[src/rtl/counter_pkg.sv]
// Shared constants and helpers for the modulo-N counter chain.
// Direction encoding, prescaler width and digit saturation.
package counter_pkg;

  localparam logic DIR_UP   = 1'b1;
  localparam logic DIR_DOWN = 1'b0;

  function automatic int unsigned clog2_min1(input int unsigned n);
    int unsigned w;
    w = 1;
    while ((64'(1) << w) < 64'(n)) w++;
    return w;
  endfunction

  function automatic int unsigned sat_digit(
    input int unsigned v,
    input int unsigned max_v
  );
    return (v > max_v) ? max_v : v;
  endfunction

endpackage

[src/rtl/tick_prescaler.sv]
// Free-running divider producing a one-cycle step enable.
// Holds while disabled; restart forces it back to zero.
module tick_prescaler
  import counter_pkg::*;
#(
  parameter int unsigned TICK_DIVISOR = 10000000
) (
  input  logic clk,
  input  logic reset,
  input  logic enable,
  input  logic restart,
  output logic step
);

  localparam int unsigned PW = clog2_min1(TICK_DIVISOR);
  localparam logic [PW-1:0] LAST = PW'(TICK_DIVISOR - 1);

  logic [PW-1:0] cnt;

  assign step = enable && (cnt == LAST);

  always_ff @(posedge clk) begin
    if (!reset || restart || step) begin
      cnt <= '0;
    end else if (enable) begin
      cnt <= cnt + 1'b1;
    end
  end

endmodule

[src/rtl/modn_counter_chain.sv]
// Cascaded modulo-N digit counter, single clock, prescaled steps.
// Up/down, saturating load, clear and full-chain carry pulse.
module modn_counter_chain
  import counter_pkg::*;
#(
  parameter int unsigned NDIGITS       = 4,
  parameter int unsigned DIGIT_BITS    = 4,
  parameter int unsigned MAXIMUM_VALUE = 9,
  parameter int unsigned TICK_DIVISOR  = 10000000
) (
  input  logic                          clk,
  input  logic                          reset,
  input  logic                          enable,
  input  logic                          up_down,
  input  logic                          load,
  input  logic [NDIGITS*DIGIT_BITS-1:0] load_value,
  input  logic                          clear,
  output logic [NDIGITS*DIGIT_BITS-1:0] count,
  output logic                          tick,
  output logic                          carry
);

  localparam logic [DIGIT_BITS-1:0] DMAX =
    DIGIT_BITS'(MAXIMUM_VALUE);

  logic               step;
  logic               restart;
  logic               wrap;
  logic [NDIGITS:0]   lo_max;
  logic [NDIGITS:0]   lo_zero;

  assign restart = clear | load;

  tick_prescaler #(
    .TICK_DIVISOR(TICK_DIVISOR)
  ) u_prescaler (
    .clk    (clk),
    .reset  (reset),
    .enable (enable),
    .restart(restart),
    .step   (step)
  );

  // lo_max[i]/lo_zero[i]: every digit below i is at its wrap point
  always_comb begin
    lo_max  = '0;
    lo_zero = '0;
    lo_max[0]  = 1'b1;
    lo_zero[0] = 1'b1;
    for (int i = 0; i < NDIGITS; i++) begin
      lo_max[i+1] = lo_max[i] &&
        (count[i*DIGIT_BITS +: DIGIT_BITS] == DMAX);
      lo_zero[i+1] = lo_zero[i] &&
        (count[i*DIGIT_BITS +: DIGIT_BITS] == '0);
    end
  end

  assign wrap = (up_down == DIR_UP) ?
    lo_max[NDIGITS] : lo_zero[NDIGITS];

  for (genvar i = 0; i < NDIGITS; i++) begin : g_digit
    logic [DIGIT_BITS-1:0] d;
    logic [DIGIT_BITS-1:0] ld_val;
    logic                  adv;

    assign ld_val = DIGIT_BITS'(sat_digit(
      32'(load_value[i*DIGIT_BITS +: DIGIT_BITS]),
      MAXIMUM_VALUE));

    assign adv = step &&
      ((up_down == DIR_UP) ? lo_max[i] : lo_zero[i]);

    always_ff @(posedge clk) begin
      if (!reset || clear) begin
        d <= '0;
      end else if (load) begin
        d <= ld_val;
      end else if (adv) begin
        if (up_down == DIR_UP) begin
          d <= (d == DMAX) ? '0 : d + 1'b1;
        end else begin
          d <= (d == '0) ? DMAX : d - 1'b1;
        end
      end
    end

    assign count[i*DIGIT_BITS +: DIGIT_BITS] = d;
  end

  always_ff @(posedge clk) begin
    if (!reset || restart) begin
      tick  <= 1'b0;
      carry <= 1'b0;
    end else begin
      tick  <= step;
      carry <= step && wrap;
    end
  end

endmodule
[config.mk]
export PLATFORM = asap7
export DESIGN_NAME = modn_counter_chain
export DESIGN_NICKNAME = d
export VERILOG_FILES = /design/src/rtl/counter_pkg.sv /design/src/rtl/tick_prescaler.sv /design/src/rtl/modn_counter_chain.sv
export SDC_FILE = /design/constraint.sdc
export NUM_CORES = 1
export LEC_CHECK = 0
export ABC_AREA = 1
export ABC_CLOCK_PERIOD_IN_PS = 450
export BUFFER_PORTS_ARGS = -buffer_cell BUFx2_ASAP7_75t_R
export CAP_MARGIN = 0
export CORE_MARGIN = 1
export CORE_UTILIZATION = 30
export CORNER = TC
export CTS_CLUSTER_SIZE = 24
export DETAILED_ROUTE_END_ITERATION = 10
export PLACE_DENSITY_LB_ADDON = 0.12
export SYNTH_ARGS = -nofsm -noshare
export SYNTH_HDL_FRONTEND = slang
export SYNTH_SLANG_ARGS = --single-unit
[constraint.sdc]
# times in ps, capacitances in fF
create_clock -name clk -period 450 [get_ports clk]
set_input_delay 22.5 -clock clk [delete_from_list [all_inputs] [get_ports clk]]
set_output_delay 22.5 -clock clk [all_outputs]
set_load 0.5 [all_outputs]
; ---- Yosys cells after proc, flatten, opt, wreduce, memory -nomap -nowiden
; Cells that the tools add are included.
; W data, S select, Z words.
[op_classes]
n_addsub = 9
muxes = 28
bitwise_logic = 1
n_lt_le_gt_ge = 4
n_reduce_logical = 23
n_eq_ne = 5
[ops]
columns = op, n
row1 = $mux W4, 24
row2 = $add A24 B1 Y24 const B, 1
row3 = $eq A24 B24 Y1 const B, 1
row4 = $add A4 B1 Y4 const B, 4
row5 = $eq A4 B4 Y1 const B, 4
row6 = $gt A4 B4 Y1 const B, 4
row7 = $logic_not A4 Y1, 4
row8 = $sub A4 B1 Y4 const B, 4
row9 = $logic_and A1 B1 Y1, 11
row10 = $reduce_bool A2 Y1, 4
row11 = $mux W1, 4
row12 = $logic_or A1 B1 Y1, 3
row13 = $logic_not A1 Y1, 1
row14 = $or A1 B1 Y1, 1
[word_totals]
regBits = 42
elab_cells = 77

; ---- Longest topological paths before layout
; Gate-level depths: netlist of run 1.
[depth]
depth_word = 7
mapped_depth = 10

; ---- Modules after synthesis
; Synthesis of run 1 repeated with hierarchy kept, for this count alone.
[unflattened]
cells_unflattened = 440
hier_area_um2 = 51.205
[modules_own_cells]
columns = mod, n_inst, cells_per_inst, area_each_um2, seq_area_each_um2
row1 = modn_counter_chain, 1, 234, 26.186, 5.249
row2 = tick_prescaler, 1, 206, 25.019, 6.998

; ---- Worst setup path before layout of run 1
; No wires, ideal clock.
[synth_path]
kind = reg-to-reg
start = reg u_prescaler.cnt[0]
end = reg g_digit[3].d[2]
setup_ps = 20.4
slack_ps = 183.5
t_arrival_ps = 246.1
path_buffers = 1
path_stages_with_launch = 9
synth_period_minus_slack_ps = 266.5
cell_sequence = DFFHQNx1 -> NOR2x2 -> AND3x2 -> NAND2x1 -> OAI21x1 -> BUFx6f -> OAI21x1 -> AND2x2 -> NOR2x2
[synth_via]
elab_chain_len = 4
[synth_lines]
columns = element, line
row1 = from (decl), tick_prescaler.sv:18  ; logic [PW-1:0] cnt;
row2 = from (signal assigned), tick_prescaler.sv:26  ; cnt <= cnt + 1'b1;
row3 = $eq A24 B24 Y1, tick_prescaler.sv:20  ; assign step = enable && (cnt == LAST);
row4 = $logic_and A1 B1 Y1, tick_prescaler.sv:20
row5 = $logic_and A1 B1 Y1, modn_counter_chain.sv:70  ; assign adv = step &&
row6 = $reduce_bool A2 Y1 (no line), --
row7 = to (signal assigned), modn_counter_chain.sv:77  ; d <= ld_val;
row8 = to (signal assigned), modn_counter_chain.sv:80  ; d <= (d == DMAX) ? '0 : d + 1'b1;
row9 = to (signal assigned), modn_counter_chain.sv:82  ; d <= (d == '0) ? DMAX : d - 1'b1;
row10 = to (decl), modn_counter_chain.sv:62  ; logic [DIGIT_BITS-1:0] d;
; Every way passes these cells.
; A chain may end at the register's enable or synchronous reset.

; ---- Worst setup path in the final report of run 1
[layout_path]
start = reg u_prescaler.cnt[0]
end = reg u_prescaler.cnt[23]
[layout_via]
elab_chain_len = 3
word_cells_on_any_way = 4
cone_classes = add/sub: 1 / eq/ne: 1 / reduce/logical: 2
[layout_lines]
columns = element
row1 = "parallel branches: the longest is 3 deep, another holds $add A24 B1 Y24"
; Parallel ways; which one is timed is not known.

==> results of run 1 <==
[state kept, by name, indices dropped and copies added, names as in the netlist]
register	flops
u_prescaler.cnt	24
tick	1
g_digit.d	16
carry	1
[where the power goes]
group / internal (mW) / switching [mW] / total [mW]
clock network: 0.0357 / 0.0382 / 0.0738
registers: 0.112 / 0.00335 / 0.115
logic: 0.0206 / 0.0320 / 0.0526
[per-stage QoR]
stage,hold WS [ps],cell area (µm²),power (mW)
finish,2.476,56.25,0.2418
global route,1.373,56.25,0.2515
CTS,0.8075,56.25,0.2455
detailed placement,59.88,55.35,0.1734
global placement,59.08,55.35,0.1733
floorplan,46.15,51.19,0.1655
[cells by family (layout without fill, tap and decap cells)]
| kind of cell | after synthesis | count (layout) | share of synthesized area |
|---|---|---|---|
| AND/OR/NAND/NOR | 214 | 214 | 0.4309 |
| buffers and inverters | 79 | 110 | 0.08602 |
| AO/OA/AOI/OAI | 101 | 101 | 0.2219 |
| XOR/XNOR | 7 | 7 | 0.02193 |
| flip-flops | 42 | 42 | 0.2392 |
[per-layer routing]
layer | track usage | up-vias | part of all wire
M1 | - | 1480 | -
M2 | 0.1308 | 1903 | 0.45
M3 | 0.1055 | 89 | 0.47
M4 | 0.01810 | 35 | 0.053
M5 | 0.01341 | 0 | 0.021
M6 | 0 | 0 | 0
M7 | 0 | - | 0
[path summary, 6_finish.rpt]
path                                          start                  end  slack [ps]  cells past startpoint
worst max register to register   u_prescaler.cnt[0]  u_prescaler.cnt[23]          96                      7
worst max-delay path             u_prescaler.cnt[0]  u_prescaler.cnt[23]          96                      7
worst min-delay path                  load_value[6]      g_digit[1].d[2]           2                      5
worst min register to register  u_prescaler.cnt[18]  u_prescaler.cnt[18]          59                      1
[cells in the mapped netlist (4+ instances only)]
master | number | share of area
NAND2x1_ASAP7_75t_R | 63 | 0.11
NOR2x1_ASAP7_75t_R | 61 | 0.10
INVx1_ASAP7_75t_R | 55 | 0.047
DFFHQNx1_ASAP7_75t_R | 42 | 0.24
OAI21x1_ASAP7_75t_R | 41 | 0.093
AOI21x1_ASAP7_75t_R | 23 | 0.052
AO21x1_ASAP7_75t_R | 21 | 0.036
AND2x2_ASAP7_75t_R | 18 | 0.031
OR3x1_ASAP7_75t_R | 14 | 0.024
NAND3x1_ASAP7_75t_R | 11 | 0.034
AND3x4_ASAP7_75t_R | 10 | 0.040
AND3x1_ASAP7_75t_R | 9 | 0.015
BUFx2_ASAP7_75t_R | 8 | 0.011
NOR3x1_ASAP7_75t_R | 8 | 0.025
OA21x2_ASAP7_75t_R | 8 | 0.016
INVx2_ASAP7_75t_R | 6 | 0.0068
NOR2x2_ASAP7_75t_R | 6 | 0.017
XOR2x2_ASAP7_75t_R | 6 | 0.019
BUFx3_ASAP7_75t_R | 5 | 0.0085
AOI211x1_ASAP7_75t_R | 4 | 0.014
[cell type report]
type | instances | area [µm²]
timing repair buffer | 40 | 2.931
tap | 96 | 2.799
inverter | 62 | 2.829
clock buffer | 8 | 0.9040
sequential | 42 | 12.25
multi-input combinational | 322 | 34.54
fill | 869 | 112.4
[worst max-delay path: cells and delay by family (launching register included)]
family | cells | cell delay, ps
and+or+nand+nor | 5 | 171
DFF | 1 | 68
AOI/OAI and AO/OA | 1 | 56
buffers and inverters | 1 | 49
==> summary.md, run 1 <==
The flow ran to the end, and the final reports show no timing, DRC or antenna violations. Counting flops and latches in the post-synthesis netlist gives 42. The number of placed instances, taps included, is 562. The proportion of register bits with asynchronous set or reset after synthesis was 0; the cell area after synthesis was 51.19 µm².

Summed over all layers, the global routing overflow is 0. For the post-DP HPWL, the log shows 782.1 µm. In this run the core area contains 48 standard-cell rows. Buffers inserted to repair hold after CTS numbered 0.

The final-layout setup total negative slack came out at 0 ps. Average via count per standard cell: 6.153. The synthesized netlist contains 35 unique library cells. The final period demand of the worst path works out to 354.2 ps. Across all layers, the routed design uses 3507 vias.

The post-layout utilization of the core is 0.3335, and the full die area is 226.9 µm². The clock transition at the register clock pins on the worst setup and hold paths after CTS is 25 ps, and the count of max-cap constraint violations is 0. Leaving out fill and tap cells, the most frequent cells in the layout are 63 x NAND2x1_ASAP7_75t_R, 61 x NOR2x1_ASAP7_75t_R, 55 x INVx1_ASAP7_75t_R. For this block, the initial DRC count from the detailed router was 25. Synthesis produced a netlist whose cell count is 443. The run gives 0 as the post-detailed-route count of antenna-violating nets. The worst hold path belongs to the class in -> reg. In this run the deepest clock path goes through 2 buffers. I/O pin count: 40. The layout cell share with drive strength beyond 1 works out to 0.2426. Once the clock tree was built, the resizer swapped 0 gates to a different size. The run gives 495 as the number of nets at the end of the flow. Setup slack on the critical path of the routed design comes to 95.76 ps. Kind of end point of the critical path: a register. Most common cell after layout, fill and taps aside: NAND2x1_ASAP7_75t_R.

The slowest library cell on the worst path is NOR2x2_ASAP7_75t_R. In this run the power density over the cells is 4300 nW/µm². For the total number of yosys warnings, the log shows 1.

The cell that appears most often on the critical path is NOR2x2_ASAP7_75t_R. TritonCTS built the clock tree. Summed over all cells, the static leakage comes to 44.58 nW. For the first-pass GRT wire length, the log shows 1610 µm. For the pin with the worst max-slew slack, the measured transition is 117.1 ps.

Clock tree synthesis selected as its root buffer the cell BUFx4_ASAP7_75t_R. Post-CTS timing repair inserted 0 buffers for setup. The fraction of the cycle the final worst path needs was 0.7872.

Dividing the detail-routed wire length by the instance count gives 1.730 µm. Data on the critical path is required at its endpoint by 504 ps. The final weighted congestion of routability-driven global placement is 0.5191.

Of all nets on the critical path, the largest fanout is 16. The die is 15.06 µm wide. The number of global-route vias before repair came out at 3312. Setup repair after global routing left no endpoint under its margin.

The detailed router put a total of 446 µm of wire on M2. The worst-case clock skew was 3.474 ps. The tools report the kind of launch point of the worst setup path as a register. Setup violations remaining at the end of the flow were counted as 0. Latest clock arrival within the worst-skew pair: 59 ps. The proportion of synthesized chip area in sequential cells came out at 0.2392. Traced cell by cell, the critical path runs through NOR2x2 > AND3x2 > NAND2x1 > OAI21x1 > NOR2x2 > INVx3 > NOR3x1. The H-tree was split into 2 levels. The number of buffers created by CTS was 5. For this run, the slowest stage of the critical path takes 75 ps.

Path type of the worst setup path: reg -> reg. For the placement-stage worst setup slack, the log shows 94.70 ps. Among all flip-flop cells after synthesis, the most frequent one is DFFHQNx1_ASAP7_75t_R.

The hold violation total from the final report is 0. In the routed design, unresolved DRC markers number 0. The synthesized net count was 465.

The largest net degree at the start of global routing is 22, and the total global routing track utilization is 0.05508. The region available for standard cell placement spans 168.7 µm². The initial core utilization was 0.3035. In this run the mean area of a mapped cell was 0.1156 µm². From synthesis to final layout, the design area changed by 9.884%. The tree built by TritonCTS fans out to 42 sinks.

The final layout contains routed wiring with a total length of 986 µm. At the worst endpoint, the arrival time is 408 ps. The run gives 0 as the antenna diode count.

The routed length on M3 is 465 µm. Floorplan die height: 15.06 µm. Port buffer count: 39. The count of cells in the finished layout, fillers not included, comes to 570. The pre-antenna-repair detailed-routing pass consisted of 2 iterations. The tools report the upper clock frequency limit as 2823 MHz. The final-report max-slew violation count was 0. The headroom to the max-slew limit was 0.6342; the worst-case vdd ir drop was 0.001113 V. The wire length on M4 is 52 µm.
Power figures use the tool's default switching activity.
==> run 2: changes to the inputs <==
- ABC_AREA: 1 -> 0
- ABC_CLOCK_PERIOD_IN_PS: 450 -> 330
- clock period: 450 -> 330 ps (I/O delays scaled with it)
==> run 2 against run 1 <==
Synthesized cell count fell by 13%; register-to-register slack worse by 83 ps; sequential power increased by 36%; combinational power up 22%; largest power group unchanged; worst hold slack better by 1.2 ps; critical path type unchanged.
==> summary.md, run 2 <==
The logs give 42 for the clock sink count and 0 for the post-detailed-route count of antenna-violating nets. The leading area contributor after synthesis was DFFHQNx1_ASAP7_75t_R. The tools report the worst-case clock skew as 2.983 ps. The total global routing track utilization came out at 0.06247. The number of buffers created by CTS is 5. The run gives 1 as the total number of yosys warnings. Entering global routing, the biggest net connects 27 pins.

The initial core utilization was 0.3040; the leakage power of the design was 47.57 nW. STA classifies the critical path startpoint as a register. The M2 layer usage reported by global route is 0.1585. The first global-routing pass estimated 1666 µm of wire. In the final layout, the registers with the most flip-flops are u_prescaler.cnt: 24 flops, g_digit.d: 16 flops.

The logs give 203.3 µm² for the full die area and 0.2717 for the proportion of synthesized chip area in sequential cells. After clock tree synthesis, the setup repair step added 0 buffers. In this run the core area contains 45 standard-cell rows.

The placed cell area was 50.68 µm². The startpoint of the worst register-to-register path is u_prescaler.cnt[4]. The path type of the worst setup path was reg -> reg. Detailed placement ended at an HPWL of 798.9 µm. The tools report the number of optimization iterations in the first detailed-route pass as 5. The number of global-route vias before repair was 3430; the post-synthesis to final-layout area growth was 14.36%. The cell area after synthesis came out at 45.08 µm².

More flip-flops sit in one register than any other, and that register is u_prescaler.cnt. The tools report the clock tree root driver cell as BUFx4_ASAP7_75t_R. Counting tap cells, the placed design contains a total of 513 instances. In this run the power density over the cells is 5851 nW/µm². The proportion of register bits with asynchronous set or reset after synthesis was 0; the antenna diode count was 0. The logs give 3154 MHz for the upper clock frequency limit and 301.7 µW for the power after layout.

Max-cap violations in this run came to 0. For the final standard cell count with taps included and fillers excluded, the log shows 521. The floorplan die height came out at 14.26 µm. Synthesis inferred 42 register bits.

For this run, design rule violations remaining after detail routing come to 0. Timing analysis after detailed placement gives a worst setup slack of 13.14 ps. The worst hold path startpoint was load_value[7].

Data arrives at the worst endpoint at 361 ps. Kind of path behind the tightest hold check: in -> reg. For the final-report max-slew violation count, the log shows 0.

The flow ran to the end, and the final reports show no timing, DRC or antenna violations. The clock passes through at most 2 buffers. The setup violation total in the final timing report was 0. Adding up every negative setup slack in the final design gives 0 ps. The final weighted congestion of routability-driven global placement is 0.5407. The cell with the most instances after synthesis was DFFHQNx1_ASAP7_75t_R.

The worst-path maximum fanout is 8, and the sum of routed wire segments on M2 is 491 µm. In the layout the commonest cells are 42 x DFFHQNx1_ASAP7_75t_R, 41 x AND3x1_ASAP7_75t_R, 41 x BUFx2_ASAP7_75t_R. For the worst setup path, the data required time is 374 ps. The register with the most flip-flops in the layout has 24 of them. Summing over every cut layer, the via total after detailed routing is 3778. The kind of end point of the critical path is a register.

In this run the standard cell core region covers 148.3 µm². The headroom to the max-slew limit came out at 0.7209. The run gives 51.55 µm² as the cell area after layout.

After synthesis, the most frequently instantiated cells are 42 x DFFHQNx1_ASAP7_75t_R, 41 x AND3x1_ASAP7_75t_R, 37 x INVx1_ASAP7_75t_R. The latest clock arrival within the worst-skew pair is 57 ps. The layout cell share with drive strength beyond 1 was 0.3921. In the routed layout, each cell is associated on average with a via count of 7.251.

The tools report the worst-case vdd ir drop as 0.001536 V. Counting every net in the synthesized netlist gives 408. The smallest setup slack after layout came out at 12.89 ps. The fraction of the cycle the final worst path needs is 0.9609, and the post-synthesis cell count is 386.

The DRC violation total after the first TritonRoute iteration is 111. TritonCTS built the clock tree. At the pin with the least slew margin, the transition time is 89.32 ps.

The die width was 14.26 µm. After detailed routing, the total wire length is 1076 µm. The port buffer count works out to 39. The busiest metal layer after global routing was M2.

Global routing finished with a remaining overflow of 0. After synthesis, the cell types taking the most area are DFFHQNx1_ASAP7_75t_R 27%, AND3x1_ASAP7_75t_R 8.0%, OA211x2_ASAP7_75t_R 6.5%, NAND2x1_ASAP7_75t_R 5.4%, OR3x1_ASAP7_75t_R 5.2%. M3 track demand over resource: 0.1116. Number of nets at the end of the flow: 454. The hold violation total from the final report was 0; the post-layout utilization of the core was 0.3477. Routed length on M3: 476 µm. The average instance in the mapped netlist occupies 0.1168 µm². Across all hold checks on the routed design, the worst slack comes to 3.713 ps. The run gives 30 as the count of distinct cell types in the synthesized netlist. For this run, the leading register cell type out of synthesis is DFFHQNx1_ASAP7_75t_R.

The H-tree was split into 2 levels. In this run the count of I/O pins placed on the die edge is 40. The run gives 84 µm as the wire length on M4. For the M4 layer usage reported by global route, the log shows 0.01950. After detailed routing, the average wire length per cell comes to 2.065 µm. The critical path starts at u_prescaler.cnt[4]. Setup repair after global routing left no endpoint under its margin.

The routed design could run at a clock period as short as 317.1 ps. After clock tree synthesis, the clock-pin slew on the worst setup and hold paths is 24 ps. The library cell used most frequently in the layout, excluding fill and tap cells, is DFFHQNx1_ASAP7_75t_R. The proportion of netlist area held by the largest area contributor is 0.2717.
run 2: area by class of cell:
cell class                      instances  area [µm²]
Inverter                               37       1.618
Sequential cell                        42       12.25
Tap cell                               90       2.624
Clock buffer                            6      0.6269
Multi-Input combinational cell        279       29.17
Timing Repair Buffer                   67       5.263
Fill cell                             772       96.72
run 2: timing repair:
action | 4_1_cts | 5_1_grt
endpoints found under the hold margin | 2 | 0
endpoints found under the setup margin | 0 | 1
hold buffers | 2 | 0
resized for setup | 0 | 1
run 2: path summary, 6_finish.rpt:
kind / endpoint / slack [ps] / cells after the start
min reg2reg: u_prescaler.cnt[4] / 69 / 2
min: g_digit[1].d[3] / 4 / 3
max: g_digit[2].d[2] / 13 / 6
max reg2reg: g_digit[2].d[2] / 13 / 6
run 2: kinds of logic (layout without fill, tap and decap cells):
kind of cell / after synthesis / in the layout / synth area share
AO/OA/AOI/OAI: 94 / 94 / 0.2435
XOR/XNOR: 14 / 14 / 0.04981
buffers and inverters: 65 / 110 / 0.08344
flip-flops: 42 / 42 / 0.2717
AND/OR/NAND/NOR: 171 / 171 / 0.3516
run 2: per-layer routing:
metal,up-vias,part of all wire
M1,1494,-
M2,2064,0.46
M3,199,0.44
M4,21,0.078
M5,0,0.021
M6,0,0
M7,-,0
run 2: worst max-delay path, cell delays in order (launching register included):
cell	delay [ps]
DFFHQNx1_ASAP7_75t_R	61
OR3x1_ASAP7_75t_R	39
OR5x1_ASAP7_75t_R	62
OR4x2_ASAP7_75t_R	63
BUFx3_ASAP7_75t_R	31
OA211x2_ASAP7_75t_R	33
AOI211x1_ASAP7_75t_R	15
run 2: where the power goes:
| group | leakage (nW) | internal [mW] | switching (mW) |
|---|---|---|---|
| Combinational | 37.6 | 0.0322 | 0.0321 |
| Sequential | 9.24 | 0.153 | 0.00368 |
| Clock | 0.733 | 0.0332 | 0.0478 |
| Total | 47.6 | 0.218 | 0.0837 |
==> run 3: changes to the inputs <==
- ABC_CLOCK_PERIOD_IN_PS: 330 -> 320
- CORE_MARGIN: 1 -> 1.2
- clock period: 330 -> 320 ps (I/O delays scaled with it)
==> run 3 against run 2 <==
Global-route usage down 0.12 points; die area is 5.7% higher; combinational power rose by 4.5%; register-to-register slack worse by 2 ps; setup slack worse by 2.3 ps; power up 20%; non-clock buffer count is 11 higher; via count down 0.21%; sequential share of layout area fell by 0.67 points; final area is 2.9% higher; flip-flop and latch count stayed put.
==> summary.md, run 3 (same netlist as run 2, synthesis figures left out) <==
The run finished with clean final reports. The transition time of the tightest slew-check pin came out at 81.78 ps. In this run the count of I/O pins placed on the die edge is 40. IR analysis of the VDD net gives a maximum drop of 0.001683 V. The floorplan die height came out at 14.66 µm. For this run, the detailed router's first-pass iteration total came to 4. The antenna diode count was 0. After clock tree synthesis, the clock-pin slew on the worst setup and hold paths is 26 ps. For the worst setup path, the data required time is 380 ps. The total global routing track utilization is 0.06131. The path type of the worst setup path was reg -> reg. The first global-routing pass estimated 1706 µm of wire. Setup repair after global routing left no endpoint under its margin. The final period demand of the worst path works out to 309.4 ps. The final weighted congestion of routability-driven global placement was 0.5265.

More flip-flops sit in one register than any other, and that register is u_prescaler.cnt. The fraction of the cycle the final worst path needs came out at 0.9668. The launching element of the worst setup path is u_prescaler.cnt[3]. Timing would allow up to 3232 MHz. The largest registers in the layout are u_prescaler.cnt: 24 flops, g_digit.d: 16 flops. The tools report the hold violation total from the final report as 0.

The logs give 0.1137 for the M3 track demand over resource and 0 for the count of max-cap constraint violations. The placement-stage worst setup slack was 7.144 ps. The number of buffers created by CTS is 5, and the number of buffers between clock root and the deepest sink is 2.

For the headroom to the max-slew limit, the log shows 0.7444. The number of flip-flops in the largest register came out at 24. The floorplan step defined a die boundary enclosing 214.9 µm². For hold timing, the worst endpoint is g_digit[3].d[1]. The run gives 50.23 nW as the leakage power of the design.

Measured in cells, the most critical reg-to-reg path has a length of 5. Leaving out fill and tap cells, the most frequent cell in the layout is BUFx2_ASAP7_75t_R. CTS placed an instance of BUFx4_ASAP7_75t_R at the clock tree root. M2 layer usage reported by global route: 0.1508. The busiest metal layer after global routing was M2. The layout cell share with drive strength beyond 1 was 0.4099; the DRC violation total after the first TritonRoute iteration was 148. The endpoint of the lowest-slack register-to-register path was u_prescaler.cnt[0]. TritonCTS built the clock tree. The multi-input combinational cells in the finished layout cover a total of 29.17 µm². In the post-route analysis, the smallest setup slack over all paths is 10.61 ps.

The worst setup path is captured at a register. The count of buffers added on input and output ports is 39. The M4 layer usage reported by global route is 0.01817. The sequential cells in the finished layout cover a total of 12.25 µm².

For the post-detailed-route count of antenna-violating nets, the log shows 0. The net count of the finished layout is 465. Counting instances, the worst hold path has a depth of 3.

The startpoint of the worst register-to-register path was u_prescaler.cnt[3]. For the initial core utilization, the log shows 0.3109. On the final layout, the worst clock skew is 3.540 ps.

The tools report the total via count in the routed design as 3770. Dividing total power by cell area gives a power density of 6827 nW/µm². The clock sink count came out at 42.

The tools report the final-report max-slew violation count as 0. Latest clock arrival within the worst-skew pair: 59 ps. The worst hold path begins at load_value[13].

Global routing finished with a remaining overflow of 0. The number of cell rows is 44, and the core region area is 145.0 µm². Data arrives at the worst endpoint at 369 ps. For this block, the routed nets add up to 1071 µm of wire.

After detailed routing, the number of remaining DRC violations is 0. Setup violations remaining at the end of the flow were counted as 0. In this run the number of H-tree levels came out at 2. The die width is 14.66 µm. For the slack of the worst reg-to-reg path, the log shows 11 ps. The number of global-route vias before repair was 3470.

The top cell types in the final layout, fill and taps aside, are 45 x BUFx2_ASAP7_75t_R, 42 x DFFHQNx1_ASAP7_75t_R, 41 x AND3x1_ASAP7_75t_R. After detailed routing, the average wire length per cell comes to 2.013 µm. The average via count per standard cell works out to 7.086.

Entering global routing, the biggest net connects 27 pins. The filler cells instantiated in the layout total 714. On the final layout, the worst hold slack is 3.490 ps. The tools report the kind of launch point of the worst setup path as a register.

Compared with the post-synthesis result, the final layout area differs by 17.66%. Setup total negative slack on the finished layout was measured at 0 ps. The worst-path maximum fanout came out at 24. In this run the worst hold path is classified as in -> reg.

For the post-DP HPWL, the log shows 788 µm.
-- run 3: cell types whose count changed in the layout (fill, tap and decap cells not counted), sizes merged --
| cell | before | now |
|---|---|---|
| BUF | 73 | 86 |
-- run 3: what timing repair did --
item | CTS | global route
hold endpoints to repair | 4 | 1
gates resized for setup | 0 | 1
hold buffers | 5 | 1
setup buffers | 0 | 0
setup endpoints to repair | 0 | 8
-- run 3: worst max path at each step --
stage / to / slack, ps / cells past startpoint
2_1_floorplan: g_digit[1].d[3] / 5 / 6
3_3_place_gp: u_prescaler.cnt[8] / 11 / 5
3_5_place_dp: u_prescaler.cnt[8] / 7 / 5
4_1_cts: u_prescaler.cnt[12] / 3 / 5
5_1_grt: g_digit[2].d[2] / 0.9 / 6
6_report: u_prescaler.cnt[0] / 11 / 5
-- run 3: where the power goes --
group / internal (mW) / switching, mW / leakage [nW] / total [mW]
Combinational: 0.0343 / 0.0330 / 39.2 / 0.0673
Clock: 0.0781 / 0.0555 / 1.76 / 0.134
Sequential: 0.157 / 0.00394 / 9.24 / 0.161
Total: 0.270 / 0.0925 / 50.2 / 0.362
-- run 3: routing by layer --
layer,vias up,wire length (µm),share of wire
M1,1518,-,-
M2,2063,484,0.45
M3,161,484,0.45
M4,28,73,0.068
M5,0,28,0.026
M6,0,0,0
M7,-,0,0
-- run 3: metrics by stage --
| stage | cell area (µm²) | instances | util | total power, mW |
|---|---|---|---|---|
| CTS | 52.87 | 531 | 0.3646 | 0.3646 |
| global route | 53.04 | 532 | 0.3658 | 0.3732 |
| floorplan | 45.08 | 386 | - | 0.2189 |
| global placement | 51.23 | 518 | 0.3534 | 0.2339 |
| finish | 53.04 | 532 | 0.3658 | 0.3621 |
| detailed placement | 51.23 | 518 | 0.3534 | 0.2336 |
-- run 3: area by class of cell --
cell class                 instances  area share
inverter                          37     0.03051
timing repair buffer              78      0.1163
clock buffer                       8     0.02391
sequential                        42      0.2309
multi-input combinational        279      0.5500
tap                               88     0.04838
-- run 3: critical path, stage by stage, from the launching register on --
cell	delay (ps)
DFFHQNx1_ASAP7_75t_R	56
OR3x1_ASAP7_75t_R	37
OR5x1_ASAP7_75t_R	61
OR4x2_ASAP7_75t_R	64
AND3x4_ASAP7_75t_R	51
AND2x2_ASAP7_75t_R	32
